--- src/rtl/serial_tx_pkg.sv ---
// Shared definitions for the serial transmitter and its sibling rx/detector benches.
//   tx_state_e : FSM state encodings
//   LEN_W/DIV_W: counter widths for the default WIDTH=8, DIV=4 build
//   len_w_f/div_w_f: the same width rules for other parameterisations
package serial_tx_pkg;

    typedef enum logic [1:0] {
        ST_IDLE  = 2'd0,
        ST_SHIFT = 2'd1,
        ST_GAP   = 2'd2
    } tx_state_e;

    localparam int unsigned DEF_WIDTH = 8;
    localparam int unsigned DEF_DIV   = 4;
    localparam int unsigned LEN_W     = $clog2(DEF_WIDTH + 1);
    localparam int unsigned DIV_W     = $clog2(DEF_DIV) | 1;

    // Width able to hold 0..width (bit count field).
    function automatic int unsigned len_w_f(input int unsigned width);
        return $clog2(width + 1);
    endfunction

    // Width of the clock divider counter; never zero, even for div == 1.
    function automatic int unsigned div_w_f(input int unsigned div);
        return $clog2(div) | 1;
    endfunction

endpackage

--- src/rtl/serial_bit_timer.sv ---
// Bit-time divider: counts 0..DIV-1 and wraps while running.
//   clk, reset : clock, synchronous active-high reset
//   clear_i    : hold counter at 0 (block idle / word start)
//   tick_c     : combinational, high in the last clock of each bit time
module serial_bit_timer
    import serial_tx_pkg::*;
#(
    parameter int unsigned DIV = 4
) (
    input  logic clk,
    input  logic reset,
    input  logic clear_i,
    output logic tick_c
);

    localparam int unsigned CNT_W = div_w_f(DIV);

    logic [CNT_W-1:0] cnt_q;
    logic [CNT_W-1:0] cnt_d;

    assign tick_c = !clear_i && (cnt_q == CNT_W'(DIV - 1));

    // Next count: park at zero when cleared, wrap on terminal count.
    always_comb begin
        cnt_d = cnt_q + CNT_W'(1);
        if (clear_i || tick_c) begin
            cnt_d = '0;
        end
    end

    always_ff @(posedge clk) begin
        if (reset) begin
            cnt_q <= '0;
        end else begin
            cnt_q <= cnt_d;
        end
    end

endmodule

--- src/rtl/serial_pattern_tx.sv ---
// Serial bit-stream transmitter: takes a 1..WIDTH bit word over valid/ready and
// sends it MSB-first on x_out, DIV clocks per bit, followed by GAP idle bit-times.
//   clk, reset : clock, synchronous active-high reset
//   in_data    : word; in_data[len-1:0] is sent, msb of that field first
//   in_len     : bit count; 0 or >WIDTH means WIDTH
//   in_valid   : word offered; in_ready: accepting (idle only)
//   x_out      : serial line, IDLE_LEVEL when not sending
//   bit_strb   : pulse in the first clock of every data bit
//   busy       : high while sending or in the gap
//   done       : pulse when the last data bit's hold ends
module serial_pattern_tx
    import serial_tx_pkg::*;
#(
    parameter int unsigned WIDTH      = 8,
    parameter int unsigned DIV        = 4,
    parameter int unsigned GAP        = 1,
    parameter logic        IDLE_LEVEL = 1'b0
) (
    input  logic                       clk,
    input  logic                       reset,
    input  logic [WIDTH-1:0]           in_data,
    input  logic [$clog2(WIDTH+1)-1:0] in_len,
    input  logic                       in_valid,
    output logic                       in_ready,
    output logic                       x_out,
    output logic                       bit_strb,
    output logic                       busy,
    output logic                       done
);

    localparam int unsigned LEN_WL   = len_w_f(WIDTH);
    localparam int unsigned GAP_W    = (GAP > 1) ? $clog2(GAP) : 1;
    localparam int unsigned CNT_W    = (LEN_WL > GAP_W) ? LEN_WL : GAP_W;
    localparam int unsigned GAP_LOAD = (GAP > 0) ? GAP - 1 : 0;

    tx_state_e         state_q, state_d;
    logic [WIDTH-1:0]  shift_q, shift_d;
    logic [CNT_W-1:0]  cnt_q,   cnt_d;
    logic              x_q,     x_d;
    logic              strb_q,  strb_d;
    logic              busy_q,  busy_d;
    logic              ready_q, ready_d;
    logic              done_q,  done_d;

    logic              timer_clear_c;
    logic              tick_c;
    logic [LEN_WL-1:0] len_eff_c;
    logic [WIDTH-1:0]  aligned_c;

    // Timer only runs while a word or its gap is on the line.
    assign timer_clear_c = !((state_q == ST_SHIFT) || (state_q == ST_GAP));

    serial_bit_timer #(
        .DIV (DIV)
    ) u_bit_timer (
        .clk     (clk),
        .reset   (reset),
        .clear_i (timer_clear_c),
        .tick_c  (tick_c)
    );

    // Clamp length, then left-justify the field so the word's msb sits at shift[WIDTH-1].
    always_comb begin
        len_eff_c = in_len;
        if ((in_len == '0) || (in_len > LEN_WL'(WIDTH))) begin
            len_eff_c = LEN_WL'(WIDTH);
        end
        aligned_c = in_data << (LEN_WL'(WIDTH) - len_eff_c);
    end

    // Next-state and output logic. cnt_q counts remaining bits in SHIFT, remaining bit-times in GAP.
    always_comb begin
        state_d = state_q;
        shift_d = shift_q;
        cnt_d   = cnt_q;
        x_d     = x_q;
        strb_d  = 1'b0;
        busy_d  = busy_q;
        ready_d = ready_q;
        done_d  = 1'b0;

        case (state_q)
            ST_IDLE: begin
                x_d     = IDLE_LEVEL;
                busy_d  = 1'b0;
                ready_d = 1'b1;
                if (in_valid && ready_q) begin
                    state_d = ST_SHIFT;
                    shift_d = aligned_c;
                    cnt_d   = CNT_W'(len_eff_c - LEN_WL'(1));
                    x_d     = aligned_c[WIDTH-1];
                    strb_d  = 1'b1;
                    busy_d  = 1'b1;
                    ready_d = 1'b0;
                end
            end

            ST_SHIFT: begin
                if (tick_c) begin
                    if (cnt_q == '0) begin
                        x_d    = IDLE_LEVEL;
                        done_d = 1'b1;
                        if (GAP > 0) begin
                            state_d = ST_GAP;
                            cnt_d   = CNT_W'(GAP_LOAD);
                        end else begin
                            state_d = ST_IDLE;
                            busy_d  = 1'b0;
                            ready_d = 1'b1;
                        end
                    end else begin
                        shift_d = shift_q << 1;
                        x_d     = shift_q[WIDTH-2];
                        strb_d  = 1'b1;
                        cnt_d   = cnt_q - CNT_W'(1);
                    end
                end
            end

            ST_GAP: begin
                x_d = IDLE_LEVEL;
                if (tick_c) begin
                    if (cnt_q == '0) begin
                        state_d = ST_IDLE;
                        busy_d  = 1'b0;
                        ready_d = 1'b1;
                    end else begin
                        cnt_d = cnt_q - CNT_W'(1);
                    end
                end
            end

            default: begin
                // Unused encoding: recover to the post-reset condition.
                state_d = ST_IDLE;
                shift_d = '0;
                cnt_d   = '0;
                x_d     = IDLE_LEVEL;
                busy_d  = 1'b0;
                ready_d = 1'b1;
            end
        endcase
    end

    always_ff @(posedge clk) begin
        if (reset) begin
            state_q <= ST_IDLE;
            shift_q <= '0;
            cnt_q   <= '0;
            x_q     <= IDLE_LEVEL;
            strb_q  <= 1'b0;
            busy_q  <= 1'b0;
            ready_q <= 1'b1;
            done_q  <= 1'b0;
        end else begin
            state_q <= state_d;
            shift_q <= shift_d;
            cnt_q   <= cnt_d;
            x_q     <= x_d;
            strb_q  <= strb_d;
            busy_q  <= busy_d;
            ready_q <= ready_d;
            done_q  <= done_d;
        end
    end

    assign in_ready = ready_q;
    assign x_out    = x_q;
    assign bit_strb = strb_q;
    assign busy     = busy_q;
    assign done     = done_q;

endmodule
--- config.mk ---
export PLATFORM = ihp-sg13g2
export DESIGN_NAME = serial_pattern_tx
export DESIGN_NICKNAME = d
export VERILOG_FILES = /design/src/rtl/serial_tx_pkg.sv /design/src/rtl/serial_bit_timer.sv /design/src/rtl/serial_pattern_tx.sv
export SDC_FILE = /design/constraint.sdc
export NUM_CORES = 1
export LEC_CHECK = 0
export ABC_AREA = 1
export BUFFER_PORTS_ARGS = -buffer_cell sg13g2_buf_2
export CORE_MARGIN = 17
export CORE_UTILIZATION = 55
export DETAILED_ROUTE_END_ITERATION = 7
export PLACE_DENSITY = 0.78
export SETUP_SLACK_MARGIN = 0.2
export SYNTH_ARGS = -nofsm -noshare
export SYNTH_HDL_FRONTEND = slang
export SYNTH_SLANG_ARGS = --single-unit
--- constraint.sdc ---
create_clock -name clk -period 1.2 [get_ports clk]
set_input_delay 0.06 -clock clk [delete_from_list [all_inputs] [get_ports clk]]
set_output_delay 0.06 -clock clk [all_outputs]
set_load 0.03 [all_outputs]
==> results of run 1 <==
## cell families after synthesis
kind of cell,share of synthesized area (%)
other,0.289
flip-flops,41.0
XOR/XNOR,1.16
buffers and inverters,7.02
AND/OR/NAND/NOR,37.0
AO/OA/AOI/OAI,13.5
## flip-flops by register name, indices dropped and copies added (netlist names)
signal             count
done                   1
shift_q                7
bit_strb               1
state_q                2
x_out                  1
cnt_q                  4
u_bit_timer.cnt_q      3
in_ready               1
busy                   1
## placed cells by master, fill, tap and decap left out, types with 3 or more instances in the layout
| cell | Yosys | routed |
|---|---|---|
| nor2_1 | 21 | 20 |
| buf_1 | 1 | 16 |
| nand2_2 | 4 | 7 |
| nand2_1 | 42 | 39 |
| nor2_2 | 11 | 12 |
| a21oi_1 | 16 | 15 |
| inv_4 | 3 | 3 |
| buf_2 | 0 | 28 |
| nor3_2 | 1 | 4 |
| nand3_1 | 13 | 13 |
| inv_1 | 18 | 18 |
| nor2b_1 | 8 | 7 |
| tiehi | 1 | 21 |
| inv_2 | 2 | 5 |
| o21ai_1 | 19 | 19 |
| dfrbpq_1 | 21 | 14 |
| dfrbpq_2 | 0 | 7 |
## worst paths after layout
| path | endpoint | slack (ns) | cells past startpoint |
|---|---|---|---|
| min | state_q[0] | 0.04 | 2 |
| max reg2reg | shift_q[4] | 0.21 | 11 |
| max | shift_q[4] | 0.21 | 11 |
| min reg2reg | cnt_q[3] | 0.28 | 2 |
## layout make-up
cell class	count	area (um2)	area share, %
clock inverter	3	16.3	0.524
sequential	21	1040	33.4
tie	21	152	4.89
multi-input combinational	149	1340	43.0
inverter	23	151	4.83
timing repair buffer	41	372	11.9
clock buffer	5	45.4	1.45
## per-layer routing
layer	up-vias	share of wire, %	GRT usage [%]
Metal5	-	0.41	0
Metal4	2	4.3	0
Metal3	47	41	9.91
Metal2	629	54	17.3
Metal1	759	-	-
## metrics by stage
stage          area (um2)  instances  utilization, %  worst slack, ns
6_report             3120        263            72.2            0.214
4_1_cts              3000        254            69.5            0.200
2_1_floorplan        2650        216               -            0.242
3_3_place_gp         2830        238            65.6           0.0944
3_5_place_dp         2830        238            65.6           0.0739
5_1_grt              3120        263            72.2            0.144
## power breakdown
part / switching [mW] / internal [mW]
registers: 0.0984 / 1.27
clock network: 0.149 / 0.0907
logic: 0.706 / 0.502
## timing repair
item / in CTS / in global routing
pin swaps: 6 / 10
setup buffers: 8 / 9
gates resized for setup: 10 / 14
setup endpoints to repair: 12 / 15
## worst max-delay path, cell delays in order (launching register included)
cell and delay [ns]:
dfrbpq_2 0.22, inv_2 0.04, nor2_2 0.11, inv_4 0.06, nor2_2 0.09, nor2_2 0.05
nand2_2 0.05, inv_4 0.04, buf_8 0.08, o21ai_1 0.04, nor2_1 0.05, nor2_1 0.05
==> flow_summary_export.csv, run 1 <==
group,metric,value,unit
route,num_vias,1437,
die,initial_utilization,58.1,%
route,drt_first_pass_iters,4,
pwr,power.density,904,nW/um2
placement,place_congestion,0.497,
cells_and_area,diodes,0,
setup_path,r2r-start,"state_q[0]",
setup_path,cp-end-kind,"register",
cells_and_area,nNetsFinal,277,
synth,synth.distinct_cells,24,
setup_path,critical_path.startpoint,"state_q[0]",
die,die_w,102,um
sta,period_share,82.2,%
cells_and_area,area_growth,24.4,%
cells_and_area,fill_cells,211,
synth,yosysWarnings,1,
synth,synth.avg_cell_area,12.8,um2
synth,syn_inst,196,
die,ioPinCount,20,
sta,drv_fanout,0,
worst_hold_path,hp-class,"in2reg",
pwr,ir_worst_vdd,11.1,mV
sta,fin_skew,0.00396,ns
sta,rsz0062_at_grt,"yes",
setup_path,required,1.28,ns
pwr,power.total,2.82,mW
sta,fin_crit,0.986,ns
synth,synth_ff_type,"dfrbpq_1",
setup_path,path_class,"reg2reg",
synth,yosys.area.top_type,"dfrbpq_1",
run_status,outcome,"complete, no violations",
route,dr_wl_metal4,210,um
route,post-route-drc-count,0,
worst_hold_path,holdCritStartpoint,"reset",
setup_path,critPathArrivalTime,1.07,ns
pwr,power_leakage,91.1,nW
sta,hold_ws,0.0417,ns
clock_network,htree_levels,2,
sta,tightest_slew,0.169,ns
synth,synth.area.top_cells,"dfrbpq_1 41%, nand2_1 12%, o21ai_1 6.9%",
synth,yosysSeqAreaShare,41.0,%
global_routing,grt_overflow,0,
route,ant_nets,0,
synth,synth_area,2510,um2
clock_network,root_buffer,"buf_2",
clock_network,insertion_delay,0.19,ns
synth,synth_top_area_share,41.0,%
route,dr_wl_metal3,2.02,mm
clock_network,cts.path.max_buffers,2,
route,via_per_inst,5.46,
synth,synth_common_cells,"42 x nand2_1, 21 x dfrbpq_1, 21 x nor2_1",
sta,timing.fmax,1.01,GHz
cells_and_area,layout-drive-gt1-share,27.0,%
route,wire_per_inst,18.6,um
clock_network,ctsHoldBuffers,0,
sta,setup_tns,0,ns
die,dieArea,10300,um2
placement,port_buffers,19,
setup_path,path_max_fanout,6,
clock_network,cts_buffers,5,
setup_path,critPathLaunchType,"register",
flow_run,maxCapViolations,0,
route,drt_iter0_markers,111,
die,rows,17,
global_routing,grt_pass1_wl,7.59,mm
route,wl_metal2,2.65,mm
clock_network,cts_tree,"done",
clock_network,clock-sinks,21,
global_routing,track_usage,6.55,%
global_routing,antenna_found_initial,0,
sta,slew_violations,0,
route,wl,4.90,mm
global_routing,grt_pass1_vias,1355,
global_routing,grt_max_degree,9,
die,nWellTaps,0,
clock_network,clk_pin_slew,0.06,ns
sta,timing.slew.headroom,93.3,%
synth,ys_ff_latch,21,
sta,setup_viol,0,
sta,hold_violations,0,
synth,synth_most_common_cell,"nand2_1",
die,core,4320,um2
die,die_y,102,um
placement,dp_hpwl,3.61,mm
No activity file was read; power rests on OpenSTA's default activity.
==> inputs of run 2 (changes only) <==
--- a/config.mk
+++ b/config.mk
@@ -8,9 +8,9 @@
 export ABC_AREA = 1
 export BUFFER_PORTS_ARGS = -buffer_cell sg13g2_buf_2
 export CORE_MARGIN = 17
-export CORE_UTILIZATION = 55
+export CORE_UTILIZATION = 52
 export DETAILED_ROUTE_END_ITERATION = 7
-export PLACE_DENSITY = 0.78
+export PLACE_DENSITY = 0.77
 export SETUP_SLACK_MARGIN = 0.2
 export SYNTH_ARGS = -nofsm -noshare
 export SYNTH_HDL_FRONTEND = slang
==> constraint.sdc (replaced) <==
create_clock -name clk -period 0.8 [get_ports clk]
set_input_delay 0.04 -clock clk [delete_from_list [all_inputs] [get_ports clk]]
set_output_delay 0.04 -clock clk [all_outputs]
set_load 0.03 [all_outputs]
==> flow_summary_export.csv, run 2 (synthesis gave the netlist of run 1 again) <==
group,metric,value,unit
run_status,outcome,"finished with violations",
run_status,violations,"setup timing",
sta,fin_ws,-0.198,ns
cells_and_area,final_cell_mix,"57 x buf_1, 36 x nand2_1, 28 x buf_2",
clock_network,insertion_delay,0.22,ns
pwr,p_int,3.35,mW
flow_run,maxCapViolations,0,
sta,drv_fanout,0,
clock_network,cts.path.max_buffers,2,
cells_and_area,diodes,0,
global_routing,grt_max_degree,9,
route,drt_iter0_markers,184,
cells_and_area,layout-drive-gt1-share,30.6,%
global_routing,grt_pass1_vias,1596,
cells_and_area,top_register,"shift_q",
sta,slew_violations,0,
die,die_w,103,um
pwr,p_clk_share,7.8,%
setup_path,slowest_delay,0.22,ns
die,core,4440,um2
route,ant_nets,0,
global_routing,grt_pass1_wl,9.01,mm
cells_and_area,nNetsFinal,331,
die,ioPinCount,20,
cells_and_area,fill_cells,160,
setup_path,path_max_fanout,7,
route,dr_wl_metal4,614,um
route,wire_per_inst,19.7,um
pwr,ir_worst_vdd,28.0,mV
cells_and_area,reg_top3,"shift_q: 7 flops, cnt_q: 4 flops, u_bit_timer.cnt_q: 3 flops",
setup_path,crit_chain,"inv_2 > o21ai_1 > inv_2 > buf_2 > nor3_2 > buf_8 > o21ai_1 > a21oi_1",
sta,fin_skew,0.0157,ns
placement,place_congestion,0.436,
clock_network,cts_buffers,5,
die,initial_utilization,56.5,%
clock_network,root_buffer,"buf_2",
setup_path,cp-end-kind,"register",
pwr,p_switching,1.74,mW
sta,tightest_slew,0.193,ns
die,rows,17,
die,die_y,103,um
sta,hold_violations,0,
setup_path,required,0.90,ns
placement,dp_hpwl,3.96,mm
sta,setup_viol,21,
cells_and_area,largest_reg_flops,7,
pwr,switching_share,34.2,%
pwr,comb_power_share,52.0,%
setup_path,path_class,"reg2reg",
sta,rsz0062_at_grt,"yes",
cells_and_area,multi_input_comb_area,1410,um2
die,dieArea,10700,um2
clock_network,htree_levels,2,
route,drt_first_pass_iters,4,
clock_network,clock-sinks,21,
pwr,power.density,1350,nW/um2
route,via_per_inst,5.50,
placement,place_ws,-0.194,ns
setup_path,critPathLaunchType,"register",
global_routing,antenna_found_initial,0,
route,wl,6.23,mm
cells_and_area,layout_commonest_cell,"buf_1",
setup_path,critPathArrivalTime,1.09,ns
route,num_vias,1743,
sta,setup_tns,-3.22,ns
pwr,pwr-share-seq,40.3,%
sta,timing.slew.headroom,92.3,%
cells_and_area,area_growth,49.9,%
route,dr_wl_metal3,2.27,mm
die,nWellTaps,0,
cells_and_area,regArea,1040,um2
global_routing,track_usage,7.51,%
setup_path,crit_slowest_cell,"dfrbpq_2",
clock_network,clk_pin_slew,0.08,ns
sta,period_share,125,%
route,post-route-drc-count,0,
worst_hold_path,hp-class,"in2reg",
global_routing,grt_overflow,0,
route,wl_metal2,3.35,mm
pwr,power_leakage,74.4,nW
placement,port_buffers,19,
clock_network,cts_tree,"done",
sta,timing.fmax,1.00,GHz
sta,fin_crit,0.998,ns
[run 2: cell types whose count changed in the layout (fill, tap and decap cells not counted), sizes merged]
| cell | previous run | this run |
|---|---|---|
| dlygate4sd3 | 0 | 2 |
| buf | 46 | 98 |
[run 2: per-layer routing]
metal	vias up	share of wire, %	track usage (%)
Metal4	0	9.9	0
Metal3	111	36	10.7
Metal5	-	0	0
Metal1	867	-	-
Metal2	765	54	20.6
[run 2: metrics by stage]
stage	std cells	utilization [%]	total power [mW]	area [um2]	hold slack (ns)
global route	317	84.6	5.37	3760	0.0406
CTS	312	81.3	4.73	3610	0.0447
floorplan	216	-	3.12	2670	0.0927
finish	317	84.6	5.09	3760	0.0638
detailed placement	285	72.7	3.84	3230	0.210
global placement	285	72.7	3.76	3230	0.213
[run 2: repair_timing]
item / CTS / global route
endpoints found under the setup margin: 22 / 25
endpoints found under the hold margin: 2 / 0
setup buffers: 17 / 5
pin swaps: 12 / 11
hold buffers: 2 / 0
gates resized for setup: 24 / 24
[run 2: final timing paths]
kind,startpoint,endpoint,slack [ns],depth (start not counted)
min,reset,done,0.06,3
max,in_ready,cnt_q[0],-0.20,8
max reg2reg,in_ready,cnt_q[0],-0.20,8
min reg2reg,u_bit_timer.cnt_q[0],u_bit_timer.cnt_q[0],0.33,2
[run 2: area by class of cell]
class / instances / area share, %
multi-input cells: 149 / 37.5
flip-flops and latches: 21 / 27.7
repair buffers: 95 / 25.0
inverters: 23 / 4.25
tie cells: 21 / 4.05
clock buffers: 5 / 1.21
clock inverters: 3 / 0.434
[run 2: worst max-delay path: cells and delay by family (launching register included)]
kind                   cells  cell delay (ns)
AO/OA/AOI/OAI              3             0.25
buffers and inverters      4             0.29
flip-flops                 1             0.22
AND/OR/NAND/NOR            1             0.12
[run 2: power groups by stage]
stage	logic (mW)	clock network, mW	registers [mW]
2_1_floorplan	1.03	0	2.09
3_3_place_gp	1.72	0	2.04
3_5_place_dp	1.79	0	2.05
4_1_cts	2.31	0.396	2.03
5_1_grt	2.85	0.453	2.06
6_report	2.64	0.397	2.05
==> inputs of run 3 (changes only) <==
--- a/config.mk
+++ b/config.mk
@@ -8,9 +8,9 @@
 export ABC_AREA = 1
 export BUFFER_PORTS_ARGS = -buffer_cell sg13g2_buf_2
 export CORE_MARGIN = 17
-export CORE_UTILIZATION = 52
+export CORE_UTILIZATION = 55
 export DETAILED_ROUTE_END_ITERATION = 7
-export PLACE_DENSITY = 0.77
+export PLACE_DENSITY = 0.78
 export SETUP_SLACK_MARGIN = 0.2
 export SYNTH_ARGS = -nofsm -noshare
 export SYNTH_HDL_FRONTEND = slang
==> constraint.sdc (replaced) <==
create_clock -name clk -period 1 [get_ports clk]
set_input_delay 0.05 -clock clk [delete_from_list [all_inputs] [get_ports clk]]
set_output_delay 0.05 -clock clk [all_outputs]
set_load 0.03 [all_outputs]
==> flow_summary_export.csv, run 3 (synthesis gave the netlist of run 1 again) <==
group,metric,value,unit
run_status,outcome,"finished with violations",
run_status,violations,"setup timing",
die,core,4320,um2
global_routing,grt_overflow,0,
clock_network,cts_buffers,5,
sta,fin_crit,1.08,ns
route,num_vias,1642,
placement,dp.cells,247,
placement,port_buffers,19,
cells_and_area,stdcell_area,3410,um2
route,wl,5.84,mm
cells_and_area,area_growth,36.0,%
cells_and_area,layout-drive-gt1-share,31.0,%
clock_network,clock-sinks,21,
sta,rsz0062_at_grt,"yes",
die,nWellTaps,0,
pwr,ir_worst_vdd,12.9,mV
cells_and_area,fill_cells,193,
pwr,power.total,3.82,mW
die,ioPinCount,20,
cells_and_area,regArea,1040,um2
cells_and_area,diodes,0,
pwr,power_leakage,77.8,nW
placement,place_congestion,0.496,
sta,drv_fanout,0,
route,via_per_inst,5.66,
route,drt_iter0_markers,158,
die,dieArea,10300,um2
setup_path,path_class,"reg2reg",
cells_and_area,nNetsFinal,304,
route,drt_first_pass_iters,4,
cells_and_area,reg_top3,"shift_q: 7 flops, cnt_q: 4 flops, u_bit_timer.cnt_q: 3 flops",
cells_and_area,top_register,"shift_q",
die,die_w,102,um
die,rows,17,
clock_network,htree_levels,2,
clock_network,insertion_delay,0.20,ns
clock_network,cts.path.max_buffers,2,
setup_path,critPathLaunchType,"register",
sta,timing.fmax,0.926,GHz
global_routing,track_usage,6.92,%
die,die_y,102,um
worst_hold_path,hp-class,"in2reg",
sta,hold_violations,0,
sta,fin_ws,-0.0804,ns
sta,fin_skew,0.0111,ns
placement,place_ws,-0.0185,ns
clock_network,root_buffer,"buf_2",
die,initial_utilization,58.1,%
cells_and_area,final_cell_mix,"36 x buf_1, 35 x nand2_1, 32 x buf_2",
setup_path,cp-end-kind,"register",
sta,slew_violations,0,
global_routing,antenna_found_initial,0,
sta,setup_tns,-0.472,ns
sta,period_share,108,%
placement,dpl_cell_area,2910,um2
cells_and_area,multi_input_comb_area,1400,um2
flow_run,maxCapViolations,0,
cells_and_area,layout.cells.non_filler,290,
sta,timing.slew.headroom,88.4,%
route,post-route-drc-count,0,
clock_network,cts_tree,"done",
sta,tightest_slew,0.291,ns
setup_path,required,1.08,ns
global_routing,grt_pass1_vias,1469,
cells_and_area,layout_commonest_cell,"buf_1",
cells_and_area,largest_reg_flops,7,
route,wire_per_inst,20.1,um
route,ant_nets,0,
setup_path,critPathArrivalTime,1.16,ns
sta,setup_viol,14,
placement,dp_hpwl,3.63,mm
setup_path,path_max_fanout,3,
clock_network,ctsHoldBuffers,0,
global_routing,grt_pass1_wl,8.04,mm
global_routing,grt_max_degree,9,
pwr,power.density,1120,nW/um2
clock_network,clk_pin_slew,0.07,ns
[run 3: power by group]
part	switching, mW	internal, mW	total (mW)
registers	0.111	1.53	1.64
clock network	0.191	0.109	0.301
logic	1.05	0.833	1.88
[run 3: area by class of cell]
class / count / share of cell area (%)
clock buffers: 5 / 1.33
clock inverters: 3 / 0.479
inverters: 23 / 4.52
multi-input cells: 149 / 40.9
flip-flops and latches: 21 / 30.5
tie cells: 21 / 4.47
repair buffers: 68 / 17.8
[run 3: path summary, 6_finish.rpt]
path | startpoint | end | cells past startpoint | slack (ns)
hold reg to reg | cnt_q[3] | cnt_q[3] | 2 | 0.30
hold / removal | reset | state_q[0] | 2 | 0.02
setup / recovery | u_bit_timer.cnt_q[1] | done | 8 | -0.08
setup reg to reg | u_bit_timer.cnt_q[1] | done | 8 | -0.08
[run 3: critical path, stage by stage (launching register included)]
cell and delay, ns:
dfrbpq_2 0.21, nand2_2 0.07, nor2_2 0.12, buf_1 0.11
buf_2 0.08, nor2b_2 0.11, buf_1 0.08, buf_1 0.07
and3_1 0.10
[run 3: per-stage QoR]
stage / utilization, % / hold WS [ns]
global placement: 67.4 / 0.218
finish: 79.0 / 0.0219
detailed placement: 67.4 / 0.217
global route: 79.0 / 0.00934
CTS: 73.2 / 0.0153
floorplan: - / 0.103
[run 3: what timing repair did]
action	4_1_cts	5_1_grt
resized for setup	17	21
pin swaps	13	19
hold endpoints to repair	0	0
endpoints found under the setup margin	21	21
setup buffers	17	18
[run 3: routing by layer]
metal / share of wire, % / vias to the layer above / track usage, % / routed length [um]
Metal4: 14 / 0 / 1.32 / 829
Metal5: 0 / - / 0 / 0
Metal3: 38 / 123 / 9.46 / 2200
Metal1: - / 809 / - / -
Metal2: 48 / 710 / 18.3 / 2810
